File: src/rtl/traffic_pkg.sv
// Shared light codes, direction indices and scheduler state encoding.
package traffic_pkg;

  localparam int unsigned NUM_DIR = 4;
  localparam int unsigned DIR_W   = 2;
  localparam int unsigned LIGHT_W = 2;

  localparam logic [LIGHT_W-1:0] LIGHT_RED    = 2'b00;
  localparam logic [LIGHT_W-1:0] LIGHT_YELLOW = 2'b01;
  localparam logic [LIGHT_W-1:0] LIGHT_GREEN  = 2'b10;

  localparam logic [DIR_W-1:0] DIR_N = 2'd0;
  localparam logic [DIR_W-1:0] DIR_E = 2'd1;
  localparam logic [DIR_W-1:0] DIR_S = 2'd2;
  localparam logic [DIR_W-1:0] DIR_WEST = 2'd3;

  typedef enum logic [1:0] {
    ST_INIT   = 2'd0,
    ST_ALLRED = 2'd1,
    ST_GREEN  = 2'd2,
    ST_YELLOW = 2'd3
  } state_e;

  // One light code per approach, indexed by direction.
  typedef logic [NUM_DIR-1:0][LIGHT_W-1:0] lights_t;

  // One-hot mask for a direction index.
  function automatic logic [NUM_DIR-1:0] dir_onehot(input logic [DIR_W-1:0] d);
    return NUM_DIR'(1) << d;
  endfunction

endpackage

File: src/rtl/traffic_phase_scheduler_tick_gen.sv
// Free-running divider producing a one-cycle timing tick every TICK_DIV clocks.
module tick_gen #(
  parameter int unsigned TICK_DIV = 50000000
) (
  input  logic clk,
  input  logic reset,
  output logic tick
);

  localparam int unsigned CNT_W = (TICK_DIV > 1) ? $clog2(TICK_DIV) : 1;

  logic [CNT_W-1:0] cnt_q;
  logic [CNT_W-1:0] cnt_d;

  assign tick = (cnt_q == CNT_W'(TICK_DIV - 1));

  // Wrap to zero on the tick cycle, otherwise count up.
  always_comb begin
    cnt_d = cnt_q + CNT_W'(1);
    if (tick) begin
      cnt_d = '0;
    end
  end

  // Counter register, cleared only by reset.
  always_ff @(posedge clk or negedge reset) begin
    if (!reset) begin
      cnt_q <= '0;
    end else begin
      cnt_q <= cnt_d;
    end
  end

endmodule

File: src/rtl/traffic_phase_scheduler.sv
// Demand-driven round-robin phase scheduler for a four-approach intersection
// with min/max green, fixed yellow and all-red clearance, and emergency preemption.
module traffic_phase_scheduler
  import traffic_pkg::*;
#(
  parameter int unsigned TICK_DIV  = 50000000,
  parameter int unsigned MIN_GREEN = 5,
  parameter int unsigned MAX_GREEN = 9,
  parameter int unsigned YELLOW_T  = 1,
  parameter int unsigned ALLRED_T  = 1
) (
  input  logic                 clk,
  input  logic                 reset,
  input  logic [NUM_DIR-1:0]   req,
  input  logic                 emerg_valid,
  input  logic [DIR_W-1:0]     emerg_dir,
  output logic [LIGHT_W-1:0]   north,
  output logic [LIGHT_W-1:0]   east,
  output logic [LIGHT_W-1:0]   south,
  output logic [LIGHT_W-1:0]   west,
  output logic [NUM_DIR-1:0]   grant,
  output logic [DIR_W-1:0]     active_dir
);

  localparam int unsigned PH_MAX_A = (MAX_GREEN > YELLOW_T) ? MAX_GREEN : YELLOW_T;
  localparam int unsigned PH_MAX   = (PH_MAX_A > ALLRED_T) ? PH_MAX_A : ALLRED_T;
  localparam int unsigned PH_W     = $clog2(PH_MAX + 1);

  localparam logic [PH_W-1:0] PH_MIN_G  = PH_W'(MIN_GREEN - 1);
  localparam logic [PH_W-1:0] PH_MAX_G  = PH_W'(MAX_GREEN - 1);
  localparam logic [PH_W-1:0] PH_YELLOW = PH_W'(YELLOW_T - 1);
  localparam logic [PH_W-1:0] PH_ALLRED = PH_W'(ALLRED_T - 1);

  // Round-robin pick: first requesting approach at last+1, +2, +3, then last.
  function automatic logic [DIR_W:0] rr_pick(input logic [NUM_DIR-1:0] r,
                                             input logic [DIR_W-1:0]   last);
    logic [DIR_W:0]   res;
    logic [DIR_W-1:0] idx;
    res = '0;
    for (int k = NUM_DIR; k >= 1; k--) begin
      idx = last + DIR_W'(k);
      if (r[idx]) begin
        res = {1'b1, idx};
      end
    end
    return res;
  endfunction

  logic tick;

  state_e             state_q, state_d;
  logic [DIR_W-1:0]   active_q, active_d;
  logic [DIR_W-1:0]   last_q, last_d;
  logic [PH_W-1:0]    phase_q, phase_d;
  lights_t            lights_q, lights_d;
  logic [NUM_DIR-1:0] grant_q, grant_d;

  logic [DIR_W:0]     sel;
  logic               emerg_here;
  logic               preempt;
  logic               gap_out;
  logic               max_out;

  tick_gen #(
    .TICK_DIV (TICK_DIV)
  ) u_tick_gen (
    .clk   (clk),
    .reset (reset),
    .tick  (tick)
  );

  // Next-approach selection and green-exit conditions.
  always_comb begin
    sel        = emerg_valid ? {1'b1, emerg_dir} : rr_pick(req, last_q);
    emerg_here = emerg_valid && (emerg_dir == active_q);
    preempt    = emerg_valid && (emerg_dir != active_q);
    gap_out    = (phase_q >= PH_MIN_G) && !req[active_q] && !emerg_here;
    max_out    = (phase_q >= PH_MAX_G) && |(req & ~dir_onehot(active_q)) && !emerg_here;
  end

  // Phase sequencing; state only advances on tick cycles.
  always_comb begin
    state_d  = state_q;
    active_d = active_q;
    last_d   = last_q;
    phase_d  = phase_q;
    if (tick) begin
      unique case (state_q)
        ST_INIT: begin
          state_d = ST_ALLRED;
          phase_d = '0;
        end
        ST_ALLRED: begin
          if (phase_q == PH_ALLRED) begin
            if (sel[DIR_W]) begin
              state_d  = ST_GREEN;
              active_d = sel[DIR_W-1:0];
              phase_d  = '0;
            end
          end else begin
            phase_d = phase_q + PH_W'(1);
          end
        end
        ST_GREEN: begin
          if (preempt || gap_out || max_out) begin
            state_d = ST_YELLOW;
            phase_d = '0;
          end else if (phase_q != PH_MAX_G) begin
            phase_d = phase_q + PH_W'(1);
          end
        end
        ST_YELLOW: begin
          if (phase_q == PH_YELLOW) begin
            state_d = ST_ALLRED;
            last_d  = active_q;
            phase_d = '0;
          end else begin
            phase_d = phase_q + PH_W'(1);
          end
        end
        default: begin
          state_d = ST_INIT;
          phase_d = '0;
        end
      endcase
    end
  end

  // Light and grant decode of the next state, registered alongside it.
  always_comb begin
    lights_d = {NUM_DIR{LIGHT_RED}};
    grant_d  = '0;
    unique case (state_d)
      ST_INIT:   lights_d = {NUM_DIR{LIGHT_YELLOW}};
      ST_GREEN: begin
        lights_d[active_d] = LIGHT_GREEN;
        grant_d            = dir_onehot(active_d);
      end
      ST_YELLOW: lights_d[active_d] = LIGHT_YELLOW;
      default:   lights_d = {NUM_DIR{LIGHT_RED}};
    endcase
  end

  // State, direction, phase timer and output registers.
  always_ff @(posedge clk or negedge reset) begin
    if (!reset) begin
      state_q  <= ST_INIT;
      active_q <= DIR_N;
      last_q   <= DIR_WEST;
      phase_q  <= '0;
      lights_q <= {NUM_DIR{LIGHT_YELLOW}};
      grant_q  <= '0;
    end else begin
      state_q  <= state_d;
      active_q <= active_d;
      last_q   <= last_d;
      phase_q  <= phase_d;
      lights_q <= lights_d;
      grant_q  <= grant_d;
    end
  end

  assign north      = lights_q[DIR_N];
  assign east       = lights_q[DIR_E];
  assign south      = lights_q[DIR_S];
  assign west       = lights_q[DIR_WEST];
  assign grant      = grant_q;
  assign active_dir = active_q;

endmodule

File: config.mk
export PLATFORM = asap7
export DESIGN_NAME = traffic_phase_scheduler
export DESIGN_NICKNAME = d
export VERILOG_FILES = /design/src/rtl/traffic_pkg.sv /design/src/rtl/traffic_phase_scheduler_tick_gen.sv /design/src/rtl/traffic_phase_scheduler.sv
export SDC_FILE = /design/constraint.sdc
export NUM_CORES = 1
export LEC_CHECK = 0
export BUFFER_PORTS_ARGS = -buffer_cell BUFx2_ASAP7_75t_R
export CORE_MARGIN = 1
export CORE_UTILIZATION = 25
export CORNER = BC
export DETAILED_ROUTE_END_ITERATION = 12
export GPL_ROUTABILITY_DRIVEN = 0
export PLACE_DENSITY = 0.42
export SLEW_MARGIN = 20
export SYNTH_ARGS = -nofsm -noshare
export SYNTH_HDL_FRONTEND = slang
export SYNTH_SLANG_ARGS = --single-unit
File: constraint.sdc
# times in ps, capacitances in fF
create_clock -name clk -period 370 [get_ports clk]
set_clock_uncertainty 15 [all_clocks]
set_input_delay 74 -clock clk [delete_from_list [all_inputs] [get_ports clk]]
set_output_delay 74 -clock clk [all_outputs]
set_load 0.5 [all_outputs]
==> results, run 1 <==
- The final number of max-transition violations is 0.
- Excluding fillers, the count of instances in the completed layout stands at 392.
- The worst hold slack is 27.4 ps.
- The gate count of the mapped netlist is 246.
- Of the post-synthesis cell area, the dominant cell type holds 0.461.
- Setup violations remaining at the end of the flow were counted as 0.
- The multi-input combinational cells in the finished layout cover a total of approximately 17 um^2.
- The insertion delay to the later sink of the worst-skew pair is 44 ps.
- Counting tap cells, the placed design contains a total of between 300 and 400 instances.
- After clock tree synthesis, the clock-pin slew on the worst setup and hold paths is slightly above 20 ps.
- The number of violations reported at the end of detailed-routing iteration 0 is 40.
- In the final design database the tool counted approximately 310 nets.
- The total number of clock tree sinks is 44.
- The class of the worst hold path is flop to flop.
- The H-tree generated during clock tree synthesis spans 2 levels.
- Buffers inserted to repair hold after CTS numbered 0.
- In the global route stage, overall resource usage came out at 0.0409.
- After detailed routing, the total wire length is 622 um.
- The endpoint identified for the worst register-to-register timing path is u_tick_gen.cnt_q[23].
- Once the clock tree was built, the setup fixing pass inserted 0 buffers.
- The hold violation total from the final report was 0.
- After detailed routing, the average wire length per cell comes to approximately 1.6 um.
- The part of the total power dissipated in sequential elements is 0.455.
- For this run, the number of Yosys warnings is 1.
- The maximum buffer depth of the clock tree is 2.
- The core occupancy in the finished layout is 0.294.
- The slowest stage of the critical path is the DFFASRHQNx1_ASAP7_75t_R cell.
- The library cell with the largest summed area after synthesis is DFFASRHQNx1_ASAP7_75t_R.
- The number of search-and-repair iterations in the first detailed-routing pass is 2.
- The worst setup path is launched from a flop.
- Of the cells placed in the final design, the portion with a size suffix greater than 1 is 0.336.
- The max-slew headroom at the worst pin is 0.525.
- The height of the chip is ~14 um.
- The end point of the most critical hold path is u_tick_gen.cnt_q[0].
- The post-synthesis instance area is roughly 36 um^2.
- In the synthesized netlist the dominant register cell turns out to be DFFASRHQNx1_ASAP7_75t_R.
- The worst hold path was traced through 0 stages.
- The share of total power dissipated in combinational logic is 0.095.
- The repair_antennas step left the layout with diodes totalling 0.
- In this run the core area contains 44 standard-cell rows.
- The residual antenna-violating net count after detailed routing is 0.
- VDD sags by at most roughly 1400 uV.
- The share of total power dissipated in the clock network is 0.449.
- The core footprint is ~140 um^2.
- The die covers 197 um^2.
- Static timing analysis puts the maximum clock frequency at 3360 MHz.
- For this run, the register share of the synthesized area comes to 0.461.
- The number of different library cells used by synthesis comes to 37.
- Clock tree synthesis selected as its root buffer the cell BUFx4_ASAP7_75t_R.
- The post-detailed-route DRC marker count is 0.
- The via count of the first global-routing pass is between 2,000 and 2,500.
- Setup repair after global routing left no endpoint under its margin.
- The share of async-settable or async-resettable flops after synthesis is 1.00.
- The final period demand of the worst path is 298 ps.
- At the worst endpoint, the required time is 386 ps.
- The final HPWL from detailed placement is 457 um.
- The average cell area after synthesis is between 0.1 and 0.15 um^2.
- Gates resized during post-CTS repair numbered 0.
- The startpoint identified for the worst hold timing path is u_tick_gen.cnt_q[0].
- The finished cells cover between 40 and 50 um^2.
- The initial utilization of the core area, before any placement, comes to 0.254.
- Power spread over the standard cell area amounts to 5470 mW/mm^2.
- Data arrives at the worst endpoint at 314 ps.
- The register area is 16.7 um^2.
- The clock tree from TritonCTS is done.
- The number of synthesized register bits is 44.
- The first global-routing pass estimated between 1000 and 1500 um of wire.
- The run finished with clean final reports.
- The sum of negative setup slack is 0 ps.
- The share of total power consumed by net switching is 0.350.
- The worst register-to-register path has a depth of 7.
- The slack of the worst reg-to-reg path is about 70 ps.
- By area the synthesized netlist is led by DFFASRHQNx1_ASAP7_75t_R 46%, XOR2x2_ASAP7_75t_R 4.4%, AND2x2_ASAP7_75t_R 3.9%.
- The area growth from synthesis to layout is 15.7%.
- The final route contains 2,340 vias.
- The number of I/O port buffers is 22.
- The critical path goes through OR5x2 > OR3x2 > OR5x2 > OR3x2 > OR2x2 > NAND2x1 > AND3x2.
- The number of buffers created by CTS is 5.
- The count of max-cap constraint violations is 0.
- From left edge to right edge, the die measures 14.0 um.
- Using the TritonRoute via totals, the vias-per-cell ratio works out to 5.97.
- The slew at the pin closest to its max-slew limit is 152 ps.
- The buffers plus inverters on the worst setup path is 0.
- The critical path in this run is classified as flop to flop.
- The worst setup path is captured at a flop.
- The least setup slack across all paths after layout is 72.0 ps.
- The internal portion of the total power is 0.149 mW.
- In this design, the largest share of critical-path delay is due to simple AND/OR/NAND/NOR gates.
- Summed over all nets, the switching power comes to 0.0801 mW.
- The count of pins on the block boundary is 23.
- Entering global routing, the biggest net connects 45 pins.
- Counting the fill cells in the layout gives between 600 and 700.
- For this run the aggregate overflow at the end of global routing stands at 0.
- The peak per-stage delay on the critical path is 56 ps.
- The leakage power of the design is 20.4 nW.
- Power comes to approximately 0.23 mW.
- The final clock period utilization by the worst path is 0.805.
- The cell area after placement is 41.1 um^2.
- Of all nets on the critical path, the largest fanout is 7.
- The worst-case setup slack after placement is 76.3 ps.
- The worst flop-to-flop path startpoint is u_tick_gen.cnt_q[0].
-- power by group through the flow --
stage          logic (mW)  clock network [mW]  registers (mW)
2_1_floorplan      0.0148                   0           0.107
3_3_place_gp       0.0219                   0           0.108
3_5_place_dp       0.0219                   0           0.108
4_1_cts            0.0219               0.107           0.104
5_1_grt            0.0236               0.113           0.104
6_report           0.0218               0.103           0.104
-- worst register-to-register path, stage delays in order, from the launching register on --
cell	delay, ps
DFFASRHQNx1_ASAP7_75t_R	56
OR5x2_ASAP7_75t_R	50
OR3x2_ASAP7_75t_R	36
OR5x2_ASAP7_75t_R	49
OR3x2_ASAP7_75t_R	30
OR2x2_ASAP7_75t_R	20
NAND2x1_ASAP7_75t_R	8
AND3x2_ASAP7_75t_R	21
-- cell type report --
cell class,instances,area share
Clock inverter,3,0.00627
Tie cell,44,0.0460
Inverter,28,0.0293
Multi-Input combinational cell,158,0.408
Timing Repair Buffer,22,0.0383
Tap cell,88,0.0613
Clock buffer,5,0.0122
Sequential cell,44,0.398
-- registers in the layout, indices dropped and copies added, names as in the netlist --
signal,cells
west,1
active_dir,2
grant,1
last_q,2
east,2
state_q,2
south,2
north,2
u_tick_gen.cnt_q,26
phase_q,4
-- metal layers --
layer	GRT usage	vias up	wire, um
M1	-	905	-
M2	0.101	1354	284
M3	0.0737	66	283
M4	0.0106	15	33
M5	0.0151	0	20
M6	0	0	0
M7	0	-	0
-- cells in the final DEF, fill, tap and decap left out, types with 11 or more instances in the layout --
cell                     Yosys  routed
AND3x1_ASAP7_75t_R          11      11
AND2x2_ASAP7_75t_R          16      16
OA21x2_ASAP7_75t_R          13      13
INVx1_ASAP7_75t_R           28      28
DFFASRHQNx1_ASAP7_75t_R     44      44
NOR2x1_ASAP7_75t_R          13      13
BUFx2_ASAP7_75t_R           12      22
OAI21x1_ASAP7_75t_R         11      11
TIEHIx1_ASAP7_75t_R          1      44
-- how the worst max path moves through the flow --
stage                   startpoint                    to  slack (ps)  cells past startpoint
2_1_floorplan  u_tick_gen.cnt_q[0]  u_tick_gen.cnt_q[23]          86                      7
3_3_place_gp   u_tick_gen.cnt_q[0]  u_tick_gen.cnt_q[23]          80                      7
3_5_place_dp   u_tick_gen.cnt_q[0]  u_tick_gen.cnt_q[23]          76                      7
4_1_cts        u_tick_gen.cnt_q[0]  u_tick_gen.cnt_q[23]          72                      7
5_1_grt        u_tick_gen.cnt_q[0]  u_tick_gen.cnt_q[23]          67                      7
6_report       u_tick_gen.cnt_q[0]  u_tick_gen.cnt_q[23]          72                      7
-- cells in the mapped netlist, drive strengths merged (2+ instances only) --
cell type and count:
BUF 15, OR3 14, AND4 5, AND5 2
OR5 6, AO33 2, OR4 4, OR2 9
AO21 9, XOR2 10, AOI221 2, NOR2 13
AND3 12, OA211 5, NAND2 10, INV 28
AO32 3, OA21 13, DFFASRHQN 44, OAI21 11
XNOR2 6, AND2 16
-- cell families after synthesis --
family                    after synthesis  share of synthesized area
AOI/OAI and AO/OA                      50                      0.158
xor gates and xnor gates               16                     0.0713
buffers and inverters                  43                     0.0653
DFF                                    44                      0.461
other                                   1                    0.00121
and+or+nand+nor                        92                      0.243
Note: power is estimated with default switching activity, not from simulation.
==> inputs of run 2 (changes only) <==
PLACE_DENSITY = 0.44   (was 0.42)
clock period = 260 ps   (was 370 ps; I/O delays follow)
==> run 2 against run 1 <==
Net effect:
- critical path depth unchanged
- critical path type unchanged
- utilization is 1.8 points higher
- clock power is 29% higher
==> results, run 2 (same netlist as run 1, synthesis figures left out) <==
- The highest attainable clock frequency is 3900 MHz (+16%).
- The maximum buffer depth of the clock tree came to 2 (unchanged).
- The number of violations reported at the end of detailed-routing iteration 0 is 26 (-35%).
- The fraction of layout cells with a size suffix above 1 is 0.396 (+0.0609).
- The critical path goes through OR5x2 > OR3x2 > OR5x2 > OR3x2 > OR2x2 > NAND2x1 > AND3x2.
- The library cell used as clock root buffer is BUFx4_ASAP7_75t_R.
- The core footprint came to 142 um^2 (unchanged).
- The data arrival time of the critical path is 271 ps (-43 ps).
- The filler cell count in the final layout is 704 (+5.7%).
- For this design, the slowest cell found on the critical path is DFFASRHQNx1_ASAP7_75t_R.
- The highest fanout seen on the critical path came to 4 (-3).
- The final number of max-transition violations is 0 (unchanged).
- Setup repair after global routing could not meet its margin everywhere.
- The number of placement rows is 44 (unchanged).
- The final period demand of the worst path was 256 ps (-41.9 ps).
- The number of I/O port buffers is 22 (unchanged).
- The number of nets in the layout came to 342 (+9.6%).
- The count of max-cap constraint violations is 0 (unchanged).
- The total of endpoints with negative setup slack in the final report came to 0 (unchanged).
- STA classifies the critical path endpoint as a flop.
- The via count of the first global-routing pass is 2,355 (+9.2%).
- The hold violation total from the final report came to 0 (unchanged).
- The hold-fix buffer count after cts is 0 (unchanged).
- The largest register by flop count is u_tick_gen.cnt_q.
- The total detailed-routing wirelength came to 634 um (+1.9%).
- Leaving out fill and tap cells, the most frequent cells in the layout are 44 x DFFASRHQNx1_ASAP7_75t_R, 44 x TIEHIx1_ASAP7_75t_R, 30 x BUFx3_ASAP7_75t_R.
- The buffers plus inverters on the worst setup path is 0 (unchanged).
- The area growth from synthesis to layout is 22.7%.
- The largest registers in the layout are u_tick_gen.cnt_q x26, phase_q x4.
- The leakage power of the design is 24.4 nW (+19%).
- The worst-case setup slack after placement was 2.08 ps (-74.2 ps).
- The clock tree from TritonCTS is done.
- The critical path startpoint category is a flop.
- The post-detailed-route DRC marker count is 0 (unchanged).
- The total number of clock tree sinks came to 44 (unchanged).
- The final standard cell area without fillers is 44.4 um^2 (+6.0%).
- The number of buffers created by CTS is 5 (unchanged).
- The peak per-stage delay on the critical path is 45 ps (-12 ps).
- The least setup slack across all paths after layout is 3.92 ps (-68.1 ps).
- The power density over cell area was 7070 mW/mm^2 (+29%).
- The final HPWL from detailed placement came to 495 um (+8.3%).
- The critical path class is flop to flop.
- The peak ir drop on the vdd network is 1810 uV (+33%).
- The overall via count from detail_route came to 2,402 (+2.6%).
- The run finished with clean final reports.
- On the critical path the largest part of the delay comes from simple AND/OR/NAND/NOR gates.
- The max-slew headroom at the worst pin is 0.705 (+0.180).
- The slack of the worst reg-to-reg path was 4 ps (-68 ps).
- The worst register-to-register path ends at u_tick_gen.cnt_q[23].
- The critical path starts at u_tick_gen.cnt_q[4].
- The sum of negative setup slack came to 0 ps (unchanged).
- The slew at the pin closest to its max-slew limit is 94.5 ps (-57.5 ps).
- The cell area after placement came to 43.5 um^2 (+6.0%).
- The core occupancy in the finished layout was 0.312 (+0.0177).
- The final clock period utilization by the worst path is 0.985 (+0.180).
- The overall die area is 197 um^2 (unchanged).
- The path depth of the worst reg2reg path is 7 (unchanged).
- The flip-flop count of the largest register after layout came to 26 (unchanged).
- The count of pins on the block boundary is 23 (unchanged).
- The overall track demand over capacity in global routing is 0.0416 (+0.000695).
- The H-tree depth reported by CTS is 2 (unchanged).
- The overall power after layout came to 0.314 mW (+37%).
- The worst flop-to-flop path startpoint is u_tick_gen.cnt_q[4].
- The height of the chip is 14.0 um (unchanged).
- The average detailed-routed wire length per instance is 1.51 um (-5.1%).
- The total overflow reported by the global router is 0 (unchanged).
- The largest net degree at the start of global routing was 26 (-42%).
- The insertion delay to the later sink of the worst-skew pair came to 44 ps (about the same).
- The initial core utilization is 0.254 (unchanged).
- The chip width came to 14.0 um (unchanged).
- The number of diodes added for antenna fixing is 0 (unchanged).
- The residual antenna-violating net count after detailed routing is 0 (unchanged).
- The wire length of the first global-routing pass is 1070 um (+3.5%).
- The number of search-and-repair iterations in the first detailed-routing pass came to 3 (+1).
- The clock transition at the registers of the reported paths came to 21 ps (about the same).
- The average via count per standard cell is 5.71 (-4.4%).
- The data required time of the critical path came to 275 ps (-111 ps).
- The min-delay analysis places its worst path in the category input port to async pin.
## run 2: cell types whose count changed in the layout (fill, tap and decap cells not counted)
cell	before	now
BUFx3_ASAP7_75t_R	0	30
AND4x1_ASAP7_75t_R	5	4
AND4x2_ASAP7_75t_R	0	1
INVx3_ASAP7_75t_R	1	2
INVx4_ASAP7_75t_R	1	0
INVx5_ASAP7_75t_R	1	0
## run 2: power by group
part / internal [mW] / switching (mW) / total [mW] / leakage [nW]
Sequential: 0.148 / 0.000374 / 0.148 / 4.53
Clock: 0.0505 / 0.0821 / 0.133 / 0.478
Combinational: 0.0116 / 0.0218 / 0.0334 / 19.4
Total: 0.210 / 0.104 / 0.314 / 24.4
## run 2: stage by stage
step	hold WS (ps)	std cells
finish	5.07	421
global route	4.95	421
CTS	5.29	419
detailed placement	31.8	412
global placement	31.1	412
floorplan	11.2	289
## run 2: worst max-delay path by stage
stage                           end  cells after the start
2_1_floorplan  u_tick_gen.cnt_q[23]                      7
3_3_place_gp   u_tick_gen.cnt_q[23]                      7
3_5_place_dp   u_tick_gen.cnt_q[23]                      7
4_1_cts        u_tick_gen.cnt_q[23]                      7
5_1_grt        u_tick_gen.cnt_q[23]                      7
6_report       u_tick_gen.cnt_q[23]                      7
## run 2: final cells by class
cell class | count | area, um^2 | share of cell area
Tie cell | 44 | 1.92 | 0.0434
Multi-Input combinational cell | 158 | 17.1 | 0.385
Tap cell | 88 | 2.57 | 0.0578
Clock buffer | 5 | 0.510 | 0.0115
Sequential cell | 44 | 16.7 | 0.376
Clock inverter | 2 | 0.146 | 0.00329
Timing Repair Buffer | 52 | 4.23 | 0.0953
Inverter | 28 | 1.22 | 0.0276
## run 2: what timing repair did
item / 4_1_cts / 5_1_grt
gates resized for setup: 0 / 1
setup buffers: 0 / 2
setup endpoints to repair: 2 / 7
pin swaps: 2 / 1
## run 2: per-layer routing
layer	wire, um	global-route usage
M7	0	0
M6	0	0
M5	21	0.0155
M4	33	0.00915
M3	308	0.0829
M2	271	0.0948
==> inputs of run 3 (changes only) <==
CORE_UTILIZATION = 50   (was 25)
PLACE_DENSITY = 0.73   (was 0.44)
==> run 3 against run 2 <==
Net effect:
- the flow now finishes with violations (setup timing)
- first-iteration DRC count grew to 2.7 times the previous value
- utilization is 31 points higher
- worst hold slack better by 3.0 ps
- power is 1.8% higher
- flip-flop and latch count stayed put
- combinational power hardly changed
- global-route usage is 2.8 points higher
- design area is 0.46% lower
- sequential share of layout area is 0.17 points higher
- largest cell class unchanged
==> results, run 3 (same netlist as run 1, synthesis figures left out) <==
- The buffers plus inverters on the worst setup path was 0 (unchanged).
- The wire length of the first global-routing pass was 1020 um (-4.1%).
- The initial core utilization is 0.510 (+0.256).
- The post-detailed-route DRC marker count is 0 (unchanged).
- The number of buffers created by CTS came to 5 (unchanged).
- The insertion delay to the later sink of the worst-skew pair came to 41 ps (-3 ps).
- The slew at the pin closest to its max-slew limit was 96.9 ps (+2.44 ps).
- The count of max-cap constraint violations came to 0 (unchanged).
- The average via count per standard cell is 6.36 (+11%).
- The highest attainable clock frequency was 3840 MHz (-1.6%).
- The final clock period utilization by the worst path is 1.00 (+0.0157).
- The overall track demand over capacity in global routing is 0.0700 (+0.0284).
- The clock tree from TritonCTS is done.
- The largest registers in the layout are u_tick_gen.cnt_q x26, phase_q x4.
- The via count of the first global-routing pass is 2,324 (-1.3%).
- The category of the worst setup path capture point is a flop.
- The flip-flop count of the largest register after layout is 26 (unchanged).
- The highest fanout seen on the critical path came to 4 (unchanged).
- The number of placement rows was 31 (-30%).
- The data arrival time of the critical path was 273 ps (+2 ps).
- The flow ran to the end, but the final reports show violations.
- The count of pins on the block boundary is 23 (unchanged).
- The total overflow reported by the global router is 0 (unchanged).
- The kind of cell with the highest combined delay along the critical path is simple AND/OR/NAND/NOR gates.
- The largest individual stage delay along the critical path comes from the cell DFFASRHQNx1_ASAP7_75t_R.
- The hold-fix buffer count after cts is 0 (unchanged).
- The final standard cell area without fillers is 44.2 um^2 (-0.46%).
- The placed cell count came to 385 (-6.6%).
- The maximum buffer depth of the clock tree is 2 (unchanged).
- The peak per-stage delay on the critical path was 47 ps (+3 ps).
- The final period demand of the worst path is 260 ps (+4.08 ps).
- The peak ir drop on the vdd network is 2770 uV (+53%).
- The total detailed-routing wirelength is 609 um (-3.9%).
- The height of the chip came to 10.5 um (-25%).
- The data required time of the critical path is 272 ps (-2 ps).
- The critical path goes through OR5x2 > OR3x2 > OR5x2 > OR3x2 > OR2x2 > NAND2x1 > AND3x2.
- The fraction of layout cells with a size suffix above 1 is 0.407 (+0.0101).
- The number of violations reported at the end of detailed-routing iteration 0 came to 70 (+170%).
- The post-layout instance count excluding filler cells is 399 (-5.2%).
- The leakage power of the design was 25.4 nW (+3.9%).
- The largest register by flop count is u_tick_gen.cnt_q.
- The final HPWL from detailed placement is 458 um (-7.5%).
- The total number of clock tree sinks is 44 (unchanged).
- The cell sitting at the root of the clock tree is a BUFx2_ASAP7_75t_R.
- Leaving out fill and tap cells, the most frequent cells in the layout are 44 x DFFASRHQNx1_ASAP7_75t_R, 44 x TIEHIx1_ASAP7_75t_R, 32 x BUFx3_ASAP7_75t_R.
- Compared with the post-synthesis result, the final layout area differs by 22.1%.
- The max-slew headroom at the worst pin was 0.697 (-0.00763).
- By startpoint and endpoint, the worst setup path is classified as flop to flop.
- The hold violation total from the final report is 0 (unchanged).
- The number of I/O port buffers came to 22 (unchanged).
- The H-tree depth reported by CTS was 2 (unchanged).
- The overall via count from detail_route is 2,538 (+5.7%).
- The total of endpoints with negative setup slack in the final report came to 1 (+1).
- The clock transition at the registers of the reported paths is 31 ps (+10 ps).
- The power density over cell area is 7230 mW/mm^2 (+2.3%).
- The overall die area is 110 um^2 (-44%).
- The average detailed-routed wire length per instance is 1.53 um (+1.4%).
- The core footprint is 71.0 um^2 (-50%).
- The cell area after placement came to 42.7 um^2 (-1.8%).
- The largest net degree at the start of global routing is 27 (+3.8%).
- The number of search-and-repair iterations in the first detailed-routing pass is 2 (-1).
- The least setup slack across all paths after layout is -0.167 ps (-4.08 ps).
- The class of the worst hold path is input port to async pin.
- The number of nets in the layout is 346 (+1.2%).
- The number of diodes added for antenna fixing is 0 (unchanged).
- Setup repair after global routing could not meet its margin everywhere.
- The critical path startpoint category is a flop.
- The final number of max-transition violations is 0 (unchanged).
- The residual antenna-violating net count after detailed routing is 0 (unchanged).
- The final reports fail on setup timing.
- The chip width is 10.5 um (-25%).
run 3: cell count changes in the layout (fill, tap and decap cells not counted):
cell and change:
INVx3_ASAP7_75t_R -2, NAND2x2_ASAP7_75t_R +1, NAND2x1_ASAP7_75t_R -1, BUFx12_ASAP7_75t_R +1
INVx4_ASAP7_75t_R +1, BUFx6f_ASAP7_75t_R +2, BUFx2_ASAP7_75t_R +5, BUFx4_ASAP7_75t_R -5
BUFx3_ASAP7_75t_R +2
run 3: path summary, 6_finish.rpt:
kind / cells past startpoint / end / slack [ps] / start
max: 7 / u_tick_gen.cnt_q[23] / -0.2 / u_tick_gen.cnt_q[1]
min: 1 / u_tick_gen.cnt_q[21] / 8 / reset
max reg2reg: 7 / u_tick_gen.cnt_q[23] / -0.2 / u_tick_gen.cnt_q[1]
min reg2reg: 1 / u_tick_gen.cnt_q[0] / 31 / u_tick_gen.cnt_q[0]
max in group asynchronous: 2 / u_tick_gen.cnt_q[14] / 165 / reset
min in group clk: 3 / active_dir[1] / 28 / emerg_valid
run 3: cell type report:
class                      count  area [um^2]
timing repair buffer          56         4.69
tap                           62         1.81
clock buffer                   6        0.598
sequential                    44         16.7
clock inverter                 1       0.0875
inverter                      28         1.22
tie                           44         1.92
fill                         387         26.8
multi-input combinational    158         17.2
run 3: what timing repair did:
| item | CTS | global route |
|---|---|---|
| endpoints found under the setup margin | 2 | 8 |
| cloned | 0 | 0 |
| gates resized for setup | 1 | 1 |
| setup buffers | 2 | 5 |
| pin swaps | 2 | 5 |
| endpoints found under the hold margin | 0 | 0 |
run 3: through the flow:
step                power (mW)  hold slack [ps]  setup WS (ps)  utilization  setup TNS, ps
finish                   0.319             8.08         -0.167        0.623         -0.167
global route             0.330             8.02          -4.04        0.623          -4.44
CTS                      0.321             7.39         -0.775        0.615         -0.775
detailed placement       0.186             31.4           3.76        0.602              0
global placement         0.186             31.7           6.56        0.602              0
floorplan                0.174             11.2          -21.1            -          -55.6
run 3: metal layers:
layer	vias up	routed length, um	GRT usage
M7	-	0	0
M6	0	0	0
M5	0	11	0.0149
M4	15	49	0.0191
M3	124	297	0.135
M2	1426	250	0.174
M1	973	-	-
run 3: report_power, final:
| group | internal (mW) | switching (mW) | leakage (nW) |
|---|---|---|---|
| Combinational | 0.0116 | 0.0218 | 20.3 |
| Sequential | 0.147 | 0.000378 | 4.53 |
| Clock | 0.0549 | 0.0835 | 0.511 |
| Total | 0.214 | 0.106 | 25.4 |
